$ cat config.mk
export PLATFORM = asap7
export DESIGN_NAME = pc_return_stack
export DESIGN_NICKNAME = d
export VERILOG_FILES = /design/src/rtl/rat_stack_pkg.sv /design/src/rtl/stack_ram.sv /design/src/rtl/pc_return_stack.sv
export SDC_FILE = /design/constraint.sdc
export NUM_CORES = 1
export LEC_CHECK = 0
export CORE_MARGIN = 2
export CORE_UTILIZATION = 30
export CORNER = WC
export DETAILED_ROUTE_END_ITERATION = 8
export DONT_BUFFER_PORTS = 1
export PLACE_DENSITY_LB_ADDON = 0.05
export RECOVER_POWER = 50
export SYNTH_ARGS = -nofsm -noshare
export SYNTH_HDL_FRONTEND = slang
export SYNTH_SLANG_ARGS = --single-unit
$ cat constraint.sdc
# times in ps, capacitances in fF
create_clock -name CLK -period 522 [get_ports CLK]
set_input_delay 52.2 -clock CLK [delete_from_list [all_inputs] [get_ports CLK]]
set_output_delay 52.2 -clock CLK [all_outputs]
set_load 1 [all_outputs]
$ cat src/rtl/rat_stack_pkg.sv
// Shared types and default sizes for the RAT CPU return stack.
// Imported by the stack top and its storage array.
package rat_stack_pkg;

    localparam int RAT_ADDR_W         = 10;
    localparam int RAT_STK_DEPTH_LOG2 = 5;

    typedef enum logic [1:0] {
        IDLE,
        READ,
        LOAD
    } stk_state_t;

endpackage

$ cat src/rtl/stack_ram.sv
// Return-address storage: synchronous write, registered read.
// The array itself is never reset; entries above SP are don't-care.
module stack_ram #(
    parameter int ADDR_W     = 10,
    parameter int DEPTH_LOG2 = 5
) (
    input  logic                  CLK,
    input  logic                  we,
    input  logic [DEPTH_LOG2-1:0] waddr,
    input  logic [ADDR_W-1:0]     wdata,
    input  logic [DEPTH_LOG2-1:0] raddr,
    output logic [ADDR_W-1:0]     rdata
);

    logic [ADDR_W-1:0] mem [2**DEPTH_LOG2];

    // Write on enable; read address is always sampled, one-cycle latency.
    always_ff @(posedge CLK) begin
        if (we)
            mem[waddr] <= wdata;
        rdata <= mem[raddr];
    end

endmodule

$ cat src/rtl/pc_return_stack.sv
// Call/return address stack feeding the PC load path.
// CALL pushes PC+1; RET pops it and strobes RET_LD two cycles later.
module pc_return_stack
    import rat_stack_pkg::*;
#(
    parameter int ADDR_W     = RAT_ADDR_W,
    parameter int DEPTH_LOG2 = RAT_STK_DEPTH_LOG2
) (
    input  logic                  CLK,
    input  logic                  RST,
    input  logic [ADDR_W-1:0]     PC_COUNT,
    input  logic                  CALL,
    input  logic                  RET,
    input  logic                  CLR_ERR,
    output logic [ADDR_W-1:0]     RET_ADDR,
    output logic                  RET_LD,
    output logic                  BUSY,
    output logic [DEPTH_LOG2:0]   DEPTH,
    output logic                  OVF,
    output logic                  UDF,
    output logic                  COLL
);

    stk_state_t state, state_nx;

    logic [DEPTH_LOG2:0]   sp;
    logic [DEPTH_LOG2-1:0] waddr, raddr;
    logic [ADDR_W-1:0]     wdata, rdata;
    logic idle, full, empty;
    logic do_push, do_pop;
    logic ovf_set, udf_set, coll_set;
    logic busy_nx, ld_nx;

    assign idle  = (state == IDLE);
    assign full  = sp[DEPTH_LOG2];
    assign empty = (sp == '0);

    assign do_push  = idle & CALL & ~RET & ~full;
    assign do_pop   = idle & RET & ~CALL & ~empty;
    assign ovf_set  = idle & CALL & ~RET & full;
    assign udf_set  = idle & RET & ~CALL & empty;
    assign coll_set = idle & CALL & RET;

    assign waddr = sp[DEPTH_LOG2-1:0];
    assign raddr = sp[DEPTH_LOG2-1:0] - {{(DEPTH_LOG2-1){1'b0}}, 1'b1};
    assign wdata = PC_COUNT + {{(ADDR_W-1){1'b0}}, 1'b1};

    assign DEPTH = sp;

    stack_ram #(
        .ADDR_W     (ADDR_W),
        .DEPTH_LOG2 (DEPTH_LOG2)
    ) u_ram (
        .CLK   (CLK),
        .we    (do_push),
        .waddr (waddr),
        .wdata (wdata),
        .raddr (raddr),
        .rdata (rdata)
    );

    // State register; reset aborts any pop in flight.
    always_ff @(posedge CLK) begin
        if (RST)
            state <= IDLE;
        else
            state <= state_nx;
    end

    // Next state: a pop walks IDLE -> READ -> LOAD -> IDLE.
    always_comb begin
        state_nx = state;
        unique case (state)
            IDLE:    if (do_pop) state_nx = READ;
            READ:    state_nx = LOAD;
            LOAD:    state_nx = IDLE;
            default: state_nx = IDLE;
        endcase
    end

    // Output decode from next state so the strobes can be registered.
    always_comb begin
        busy_nx = (state_nx != IDLE);
        ld_nx   = (state_nx == LOAD);
    end

    // Registered handshake outputs.
    always_ff @(posedge CLK) begin
        if (RST) begin
            BUSY   <= 1'b0;
            RET_LD <= 1'b0;
        end else begin
            BUSY   <= busy_nx;
            RET_LD <= ld_nx;
        end
    end

    // Stack pointer doubles as the entry count.
    always_ff @(posedge CLK) begin
        if (RST)
            sp <= '0;
        else if (do_push)
            sp <= sp + 1'b1;
        else if (do_pop)
            sp <= sp - 1'b1;
    end

    // Capture the popped word; held until the next pop.
    always_ff @(posedge CLK) begin
        if (RST)
            RET_ADDR <= '0;
        else if (state == READ)
            RET_ADDR <= rdata;
    end

    // Sticky error flags; a new error beats a same-edge clear.
    always_ff @(posedge CLK) begin
        if (RST) begin
            OVF  <= 1'b0;
            UDF  <= 1'b0;
            COLL <= 1'b0;
        end else begin
            OVF  <= (OVF  & ~CLR_ERR) | ovf_set;
            UDF  <= (UDF  & ~CLR_ERR) | udf_set;
            COLL <= (COLL & ~CLR_ERR) | coll_set;
        end
    end

endmodule

==> results of run 1 <==
## worst max-delay path, cell delays in order (launching register included)
cell      delay, ps
DFFHQNx3        129
BUFx12f          44
BUFx10           53
BUFx12f          41
OA211x2          52
OR3x1            61
AO33x2           69
OR2x2            36
## cell usage in the layout (no fill, tap or decap), types with 3 or more instances in the layout
cell and instances:
BUFx3 35, BUFx4f 5, AND3x1 10, INVx2 3, NOR2x1 5, AO21x1 25
OR3x1 94, OA21x2 321, OAI21x1 8, INVx1 176, NAND2x1 467, BUFx10 5
OAI22x1 10, INVx3 5, BUFx5 12, BUFx2 52, BUFx6f 16, OA211x2 162
OR2x2 8, NAND2x2 9, AO33x2 15, AND2x2 18, BUFx8 3, XNOR2x2 7
AND4x1 6, OR4x1 30, AOI21x1 5, BUFx16f 22, DFFHQNx1 349, XOR2x2 6
## per-stage QoR
stage                     std cells  util (%)
after floorplan                1942         -
after detailed placement       2114      30.2
after global routing           2176      31.6
after CTS                      2175      31.6
after global placement         2114      30.2
final                          2176      31.6
## sequential cells by signal (all words and copies together) (netlist names)
register / count
UDF: 1
u_ram.mem: 320
RET_ADDR: 10
state: 2
u_ram.rdata: 10
COLL: 1
DEPTH: 6
OVF: 1
BUSY: 1
## power by group
group	switching (W)	internal (W)	total [W]	leakage [nW]
combinational	0.000385	0.000447	0.000834	1770
sequential	0.000113	0.000895	0.00101	1160
clock	0.000236	0.000304	0.000540	210
total	0.000734	0.00165	0.00238	3130
## per-layer routing
metal	vias to the layer above	global-route usage, %	routed length [um]
M1	6332	-	-
M2	9540	19.1	3250
M3	527	13.8	3020
M4	66	1.26	298
M5	0	0.989	124
M6	0	0	0
M7	-	0	0
## layout make-up
type                       instances  area share [%]
clock buffer                      39            3.72
clock inverter                     3           0.179
inverter                         182            3.10
multi-input combinational       1219            46.4
sequential                       352            39.4
tap                              266            2.98
timing repair buffer             115            4.27
## final timing paths
kind	end	startpoint	cells past startpoint
worst max-delay path	u_ram.rdata[4]$_DFF_P_	DEPTH[1]$_SDFFE_PP0P_	7
worst min-delay path	u_ram.mem[4][4]$_DFFE_PP_	PC_COUNT[4]	2
worst max register to register	u_ram.rdata[4]$_DFF_P_	DEPTH[1]$_SDFFE_PP0P_	7
worst min register to register	u_ram.mem[28][3]$_DFFE_PP_	u_ram.mem[28][3]$_DFFE_PP_	2
## kinds of logic after synthesis
logic type                 Yosys count  synth area share (%)
and+or+nand+nor                    652                  23.4
AOI/OAI and AO/OA                  552                  24.0
xor gates and xnor gates            14                 0.905
adders and majority gates            1                0.0817
DFF                                352                  41.1
buffers and inverters              371                  10.5
## what timing repair did
item | in CTS | in global routing
pin swaps | 0 | 0
gates resized for setup | 1 | 4
endpoints found under the hold margin | 31 | 1
hold buffers | 19 | 1
cloned | 0 | 0
endpoints found under the setup margin | 2 | 5
==> impl_results.md, run 1 <==
- Clock sinks: 352
- Overall power: 0.00238 W
- Syn-to-layout area delta: 4.39%
- Sequential cell area: 103 um2
- Fin area: 261 um2
- ANT nets after route: 0
- Post-CTS Setup Inserts: 0
- WL final: 6690 um
- Synth warn: 1
- Vias in the first global route: 14100
- # fillers: 3859
- First-pass GRT wire length: 9500 um
- Vias per cell: 7.57
- Worst-Skew Late Latency: 141 ps
- Final hold vios: 0
- Tmin final: 511 ps
- Final setup violation count: 0
- Yosys reg bits: 352
- Ratio of cells with drive above 1 in the final layout: 37.4%
- Synth area leader: DFFHQNx1
- GPL Wtd Cong: 0.562
- Ranking of synthesized cells by area: DFFHQNx1 41%, NAND2x1 16%, OA21x2 13%
- Initial Util: 30.3%
- PwrDens: 9140 nW/um2
- Hold slack: 12.7 ps
- Post-Synthesis Cells: 1942
- Iteration-0 DRC Markers: 323
- Largest net degree at the start of global routing: 43
- Die height: 32.9 um
- Top-area cell type share of the netlist area: 41.1%
- Crit Path Max Fanout: 32
- Clk slew on worst S/H paths: 23 ps
- Crit path DAT: 634 ps
- Io pins: 36
- Status: complete, no violations
- Max-cap violations: 0
- Place WS: 10.3 ps
- Cell row count: 106
- Synth Area per Inst: 0.129 um2
- Slew HR: 42.6%
- Die area: 1080 um2
- Final net count: 1910
- Dpl cell area: 249 um2
- Mapped cell area: 250 um2
- Setup TNS: 0 ps
- Syn Nets: 1958
- Final Cycle Share: 97.9%
- Final Worst Setup Slack: 10.9 ps
- Total grt overflow: 0
- Register area share after synthesis: 41.1%
- Vias post-DR: 16500
- Worst Skew: 17.4 ps
- Flop2flop setup slack: 11 ps
- Port bufs: 0
- Core area: 824 um2
- Worst hold path type: primary input to flop
- Netlist cell types: 37
- Die Span X: 32.9 um
- Drt first pass iters: 4
- Asr flop ratio synth: 0%
- Most frequent cells after synthesis: 467 x NAND2x1, 352 x DFFHQNx1, 321 x OA21x2, 177 x INVx1, 162 x OA211x2
- Worst-margin pin slew: 184 ps
- Element type at the critical path end: flop
- H-tree depth: 1
- # diodes: 0
- Most numerous cell in the Yosys netlist: NAND2x1
- Clock buffer count from CTS: 24
- WP data required: 645 ps
- Wire length per cell: 3.08 um
- Pins over their slew limit: 0
- Multi-input combinational cell area: 121 um2
- DP Wirelength: 4490 um
- Root Buffer: BUFx8
- # DRC: 0
- CTS tree: built
- Max Fclk: 1.96 GHz
- Worst vdd ir: 2980 uV
- All-Layer GR Usage: 7.23%
- Predominant post-synthesis flop cell: DFFHQNx1
- Clk buf depth: 3
- Total leakage power: 3130 nW
- Critical path class: flop to flop
- Worst Setup Start Kind: flop
Power figures use the tool's default switching activity.
==> inputs of run 2 (changes only) <==
CELL_PAD_IN_SITES_DETAIL_PLACEMENT = 0   (was not set)
CELL_PAD_IN_SITES_GLOBAL_PLACEMENT = 2   (was not set)
==> impl_results.md, run 2 (synthesis results as in run 1) <==
- Core area: 824 um2 (unchanged)
- Max-cap violations: 0 (unchanged)
- WL final: 6700 um (was 6690 um)
- Initial Util: 30.3% (unchanged)
- Worst-margin pin slew: 219 ps (was 184 ps)
- Total leakage power: 3140 nW (was 3130 nW)
- All-Layer GR Usage: 7.22% (was 7.23%)
- Non-filler cells, final: 2181 (was 2176)
- Worst Setup Start Kind: flop (unchanged)
- Slew HR: 31.7% (was 42.6%)
- Critical path class: flop to flop (unchanged)
- Worst path top cell family by delay: flip-flops (was buffers and inverters)
- Vias in the first global route: 14200 (was 14100)
- Worst Setup SP: DEPTH[1]$_SDFFE_PP0P_ (unchanged)
- Total grt overflow: 0 (unchanged)
- Die area: 1080 um2 (unchanged)
- Dpl cells: 2117 (was 2114)
- Largest net degree at the start of global routing: 39 (was 43)
- DP Wirelength: 4360 um (was 4490 um)
- Flop2flop setup slack: 20 ps (was 11 ps)
- Worst hold path type: primary input to flop (unchanged)
- Die height: 32.9 um (unchanged)
- Final Worst Setup Slack: 20.1 ps (was 10.9 ps)
- Reg2Reg Depth: 6 (was 7)
- Top flop regs: u_ram.mem (320), RET_ADDR (10), u_ram.rdata (10) (unchanged)
- Clk buf depth: 3 (unchanged)
- Vias post-DR: 16400 (was 16500)
- Sequential cell area: 103 um2 (unchanged)
- WP data required: 649 ps (was 645 ps)
- # diodes: 0 (unchanged)
- ANT nets after route: 0 (unchanged)
- Worst Skew: 14.6 ps (was 17.4 ps)
- Max Fclk: 1.99 GHz (was 1.96 GHz)
- Drt first pass iters: 4 (unchanged)
- Unrepaired setup endpoints after global routing: false
- Final net count: 1915 (was 1910)
- Wire length per cell: 3.07 um (was 3.08 um)
- Tmin final: 502 ps (was 511 ps)
- Critical R2R Capture: u_ram.rdata[1]$_DFF_P_ (was u_ram.rdata[4]$_DFF_P_)
- Root Buffer: BUFx8 (unchanged)
- # fillers: 3843 (was 3859)
- Crit path DAT: 629 ps (was 634 ps)
- Io pins: 36 (unchanged)
- Syn-to-layout area delta: 4.54% (was 4.39%)
- Cell row count: 106 (unchanged)
- GPL Wtd Cong: 0.550 (was 0.562)
- Final Cycle Share: 96.1% (was 97.9%)
- Dpl cell area: 249 um2 (about the same)
- Worst-Skew Late Latency: 138 ps (was 141 ps)
- CP max-delay cell: DFFHQNx3 (unchanged)
- CTS tree: built (unchanged)
- Ratio of cells with drive above 1 in the final layout: 37.5% (was 37.4%)
- Iteration-0 DRC Markers: 340 (was 323)
- Status: complete, no violations (unchanged)
- First-pass GRT wire length: 9460 um (was 9500 um)
- Element type at the critical path end: flop (unchanged)
- Most flop-heavy register: u_ram.mem (unchanged)
- Clock sinks: 352 (unchanged)
- Pins over their slew limit: 0 (unchanged)
- Max reg flops: 320 (unchanged)
- PwrDens: 9180 nW/um2 (was 9140 nW/um2)
- Die Span X: 32.9 um (unchanged)
- Place WS: 9.23 ps (was 10.3 ps)
- R2r startpoint: DEPTH[1]$_SDFFE_PP0P_ (unchanged)
- Vias per cell: 7.53 (was 7.57)
- H-tree depth: 1 (unchanged)
- Crit Path Max Fanout: 30 (was 32)
- Fin area: 261 um2 (about the same)
- Hold Path Depth: 2 (unchanged)
- Crit-path cells: BUFx10 > BUFx4f > OA211x2 > OR3x1 > AO33x2 > OR3x1 (was BUFx12f > BUFx10 > BUFx12f > OA211x2 > OR3x1 > AO33x2 > OR2x2)
- Crit path to: u_ram.rdata[1]$_DFF_P_ (was u_ram.rdata[4]$_DFF_P_)
- Most common cell after layout, fill and taps aside: NAND2x1 (unchanged)
- Setup TNS: 0 ps (unchanged)
- Port bufs: 0 (unchanged)
- Buf/Inv on CP: 2 (was 3)
- Final hold vios: 0 (unchanged)
- Overall power: 0.00240 W (was 0.00238 W)
- Slowest cell delay on critical path: 131 ps (was 129 ps)
- Commonest non-fill, non-tap cells in the layout: 468 x NAND2x1, 349 x DFFHQNx1, 321 x OA21x2, 176 x INVx1, 162 x OA211x2 (was 467 x NAND2x1, 349 x DFFHQNx1, 321 x OA21x2, 176 x INVx1, 162 x OA211x2)
- Multi-input combinational cell area: 121 um2 (about the same)
- Clock buffer count from CTS: 24 (unchanged)
- Worst vdd ir: 3070 uV (was 2980 uV)
- # DRC: 0 (unchanged)
- Clk slew on worst S/H paths: 23 ps (about the same)
- Final setup violation count: 0 (unchanged)
- Most frequent cell on the critical path: OR3x1 (was BUFx12f)
- CP Depth: 6 (was 7)
==> run 2: changes by cell type in the layout (fill, tap and decap cells not counted), moves of 2 or more <==
| cell | change |
|---|---|
| BUFx2 | +9 |
| BUFx5 | -7 |
| BUFx6f | +4 |
| INVx3 | -2 |
==> run 2: layout make-up <==
class                   count  area share (%)
well taps                 266            2.97
clock buffers              40            3.92
inverters                 182            3.09
multi-input cells        1219            46.3
flip-flops and latches    352            39.3
clock inverters             2          0.0726
repair buffers            120            4.34
==> run 2: routing by layer <==
layer | share of wire, % | vias up | wire, um | global-route usage (%)
M1 | - | 6344 | - | -
M2 | 48 | 9532 | 3220 | 18.8
M3 | 47 | 477 | 3120 | 14.3
M4 | 3.7 | 60 | 245 | 1.01
M5 | 1.6 | 0 | 109 | 0.879
M6 | 0 | 0 | 0 | 0
M7 | 0 | - | 0 | 0
==> run 2: repair_timing <==
| item | in CTS | in global routing |
|---|---|---|
| setup endpoints to repair | 0 | 49 |
| setup buffers | 0 | 0 |
| hold endpoints to repair | 40 | 0 |
| gates resized for setup | 0 | 7 |
| hold buffers | 22 | 0 |
==> run 2: per-stage QoR <==
step | utilization, % | hold slack (ps)
after detailed placement | 30.3 | 44.7
after CTS | 31.7 | 3.50
after floorplan | - | 43.5
after global routing | 31.7 | 3.47
final | 31.7 | 9.39
after global placement | 30.3 | 44.4
==> run 2: how the worst min path moves through the flow <==
stage,startpoint,slack (ps),to
4_1_cts,RST,3,OVF$_SDFF_PP0_
6_report,PC_COUNT[6],9,u_ram.mem[19][6]$_DFFE_PP_
3_3_place_gp,RST,44,OVF$_SDFF_PP0_
3_5_place_dp,RST,45,OVF$_SDFF_PP0_
5_1_grt,RST,3,OVF$_SDFF_PP0_
2_1_floorplan,RST,44,OVF$_SDFF_PP0_
==> run 2: where the power goes <==
part           total, W  switching [W]  internal (W)
clock network  0.000559       0.000237      0.000322
logic          0.000832       0.000384      0.000446
registers       0.00101       0.000111      0.000895
total           0.00240       0.000732       0.00166
==> inputs of run 3 (changes only) <==
CTS_BUF_LIST = BUFx8_ASAP7_75t_R   (was not set)
TNS_END_PERCENT = 50   (was not set)
clock period = 410 ps   (was 522 ps; I/O delays follow)
==> impl_results.md, run 3 (synthesis results as in run 1) <==
- Root Buffer: BUFx8 (unchanged)
- Worst hold start: CALL (was PC_COUNT[6])
- Worst hold path type: primary input to flop (unchanged)
- Worst vdd ir: 2400 uV (was 3070 uV)
- Switching part of the total: 30.5% (about the same)
- Non-filler cells, final: 2337 (was 2181)
- Pins over their slew limit: 0 (unchanged)
- Fin area: 277 um2 (was 261 um2)
- Dpl cell area: 259 um2 (was 249 um2)
- Ratio of cells with drive above 1 in the final layout: 41.6% (was 37.5%)
- Cell row count: 106 (unchanged)
- # DRC: 0 (unchanged)
- Port bufs: 0 (unchanged)
- ANT nets after route: 0 (unchanged)
- # diodes: 0 (unchanged)
- PwrDens: 11300 nW/um2 (was 9180 nW/um2)
- Worst-margin pin slew: 255 ps (was 219 ps)
- WL final: 6990 um (was 6700 um)
- Worst Skew: 8.49 ps (was 14.6 ps)
- GPL Wtd Cong: 0.545 (was 0.550)
- Clock buffer count from CTS: 50 (was 24)
- Crit path DAT: 607 ps (was 629 ps)
- First-pass GRT wire length: 9730 um (was 9460 um)
- All-Layer GR Usage: 7.46% (was 7.22%)
- Worst path top cell family by delay: buffers and inverters (was flip-flops)
- Initial Util: 30.3% (unchanged)
- Top flop regs: u_ram.mem (320), RET_ADDR (10), u_ram.rdata (10) (unchanged)
- Most flop-heavy register: u_ram.mem (unchanged)
- DP Wirelength: 4640 um (was 4360 um)
- Io pins: 36 (unchanged)
- Vias in the first global route: 15000 (was 14200)
- Sequential power share: 40.8% (was 42.0%)
- Total grt overflow: 0 (unchanged)
- Worst Setup Start Kind: flop (unchanged)
- H-tree depth: 2 (was 1)
- CTS tree: built (unchanged)
- Worst-Skew Late Latency: 126 ps (was 138 ps)
- Setup TNS: -11482 ps (was 0 ps)
- Hold slack: 11.9 ps (was 9.39 ps)
- CP max-delay cell: DFFHQNx3 (unchanged)
- Vias per cell: 7.34 (was 7.53)
- Drt first pass iters: 4 (unchanged)
- Die height: 32.9 um (unchanged)
- Final net count: 2053 (was 1915)
- Max Fclk: 2.05 GHz (was 1.99 GHz)
- R2r startpoint: DEPTH[1]$_SDFFE_PP0P_ (unchanged)
- Die Span X: 32.9 um (unchanged)
- Tmin final: 488 ps (was 502 ps)
- Crit Path Max Fanout: 21 (was 30)
- Element type at the critical path end: flop (unchanged)
- Final setup violation count: 334 (was 0)
- Iteration-0 DRC Markers: 332 (was 340)
- Wire length per cell: 2.99 um (was 3.07 um)
- Critical path class: flop to flop (unchanged)
- Most common cell after layout, fill and taps aside: NAND2x1 (unchanged)
- Part of the power in the clock network: 22.4% (was 23.3%)
- Max-cap violations: 0 (unchanged)
- Largest net degree at the start of global routing: 33 (was 39)
- Worst Setup SP: DEPTH[1]$_SDFFE_PP0P_ (unchanged)
- Total leakage power: 3500 nW (was 3140 nW)
- Combinational share of power: 36.8% (was 34.7%)
- Dpl cells: 2197 (was 2117)
- Commonest non-fill, non-tap cells in the layout: 460 x NAND2x1, 349 x DFFHQNx1, 321 x OA21x2, 197 x INVx1, 162 x OA211x2 (was 468 x NAND2x1, 349 x DFFHQNx1, 321 x OA21x2, 176 x INVx1, 162 x OA211x2)
- Vias post-DR: 17200 (was 16400)
- Die area: 1080 um2 (unchanged)
- Clk slew on worst S/H paths: 21 ps (was 23 ps)
- Crit-path cells: BUFx6f > NAND2x2 > XNOR2x1 > BUFx5 > BUFx2 > OAI21x1 > OA211x2 > OR3x1 (was BUFx10 > BUFx4f > OA211x2 > OR3x1 > AO33x2 > OR3x1)
- WP data required: 529 ps (was 649 ps)
- Clock sinks: 352 (unchanged)
- Buf/Inv on CP: 3 (was 2)
- Unrepaired setup endpoints after global routing: true (was false)
- Core area: 824 um2 (unchanged)
- Internal power: 0.00218 W (was 0.00166 W)
- Slowest cell delay on critical path: 116 ps (was 131 ps)
- Slew HR: 20.3% (was 31.7%)
- Syn-to-layout area delta: 11.0% (was 4.54%)
- Final Cycle Share: 119% (was 96.1%)
- Final Worst Setup Slack: -78.0 ps (was 20.1 ps)
- Final hold vios: 0 (unchanged)
- Failing checks: negative setup slack
- Status: complete, but fails checks (was complete, no violations)
- Max reg flops: 320 (unchanged)
- Switch Pwr: 0.000957 W (was 0.000732 W)
- Clk buf depth: 3 (unchanged)
-- run 3: layout make-up --
type | instances | area [um2]
Sequential cell | 352 | 103
Clock buffer | 60 | 10.5
Tap cell | 266 | 7.76
Clock inverter | 26 | 1.27
Timing Repair Buffer | 232 | 25.4
Inverter | 182 | 8.19
Multi-Input combinational cell | 1219 | 121
Fill cell | 3906 | 547
-- run 3: what timing repair did --
action / CTS / global route
hold buffers: 23 / 2
setup buffers: 6 / 16
setup endpoints to repair: 330 / 341
resized for setup: 12 / 60
cloned: 0 / 8
pin swaps: 6 / 12
hold endpoints to repair: 38 / 3
-- run 3: routing by layer --
metal	wire length, um	share of wire [%]	global-route usage, %	vias up
M7	0	0	0	-
M6	0	0	0	0
M5	141	2.0	1.22	0
M3	3330	48	14.9	563
M1	-	-	-	6636
M2	3170	45	18.6	9856
M4	346	5.0	1.36	108
-- run 3: metrics by stage --
stage | total power (W) | setup slack (ps) | utilization [%]
final | 0.00314 | -78.0 | 33.7
after global routing | 0.00326 | -87.3 | 33.7
after CTS | 0.00314 | -80.1 | 33.1
after detailed placement | 0.00243 | -88.9 | 31.4
after global placement | 0.00243 | -90.7 | 31.4
after floorplan | 0.00221 | -59.1 | -
-- run 3: power by group through the flow --
stage	clock network [W]	registers, W	logic [W]
2_1_floorplan	0	0.00128	0.000925
3_3_place_gp	0	0.00131	0.00112
3_5_place_dp	0	0.00131	0.00112
4_1_cts	0.000717	0.00129	0.00114
5_1_grt	0.000749	0.00130	0.00122
6_report	0.000702	0.00128	0.00116
-- run 3: worst reg2reg max path: stages, from the launching register on --
cell and delay [ps]:
DFFHQNx3 116, BUFx6f 45, NAND2x2 30, XNOR2x1 51, BUFx5 69, BUFx2 57
OAI21x1 17, OA211x2 53, OR3x1 46
-- run 3: path summary, 6_finish.rpt --
path	endpoint	slack [ps]	cells past startpoint
worst max-delay path	u_ram.rdata[3]$_DFF_P_	-78	8
worst min-delay path	OVF$_SDFF_PP0_	12	5
worst max register to register	u_ram.rdata[3]$_DFF_P_	-78	8
worst min register to register	u_ram.mem[28][1]$_DFFE_PP_	97	2
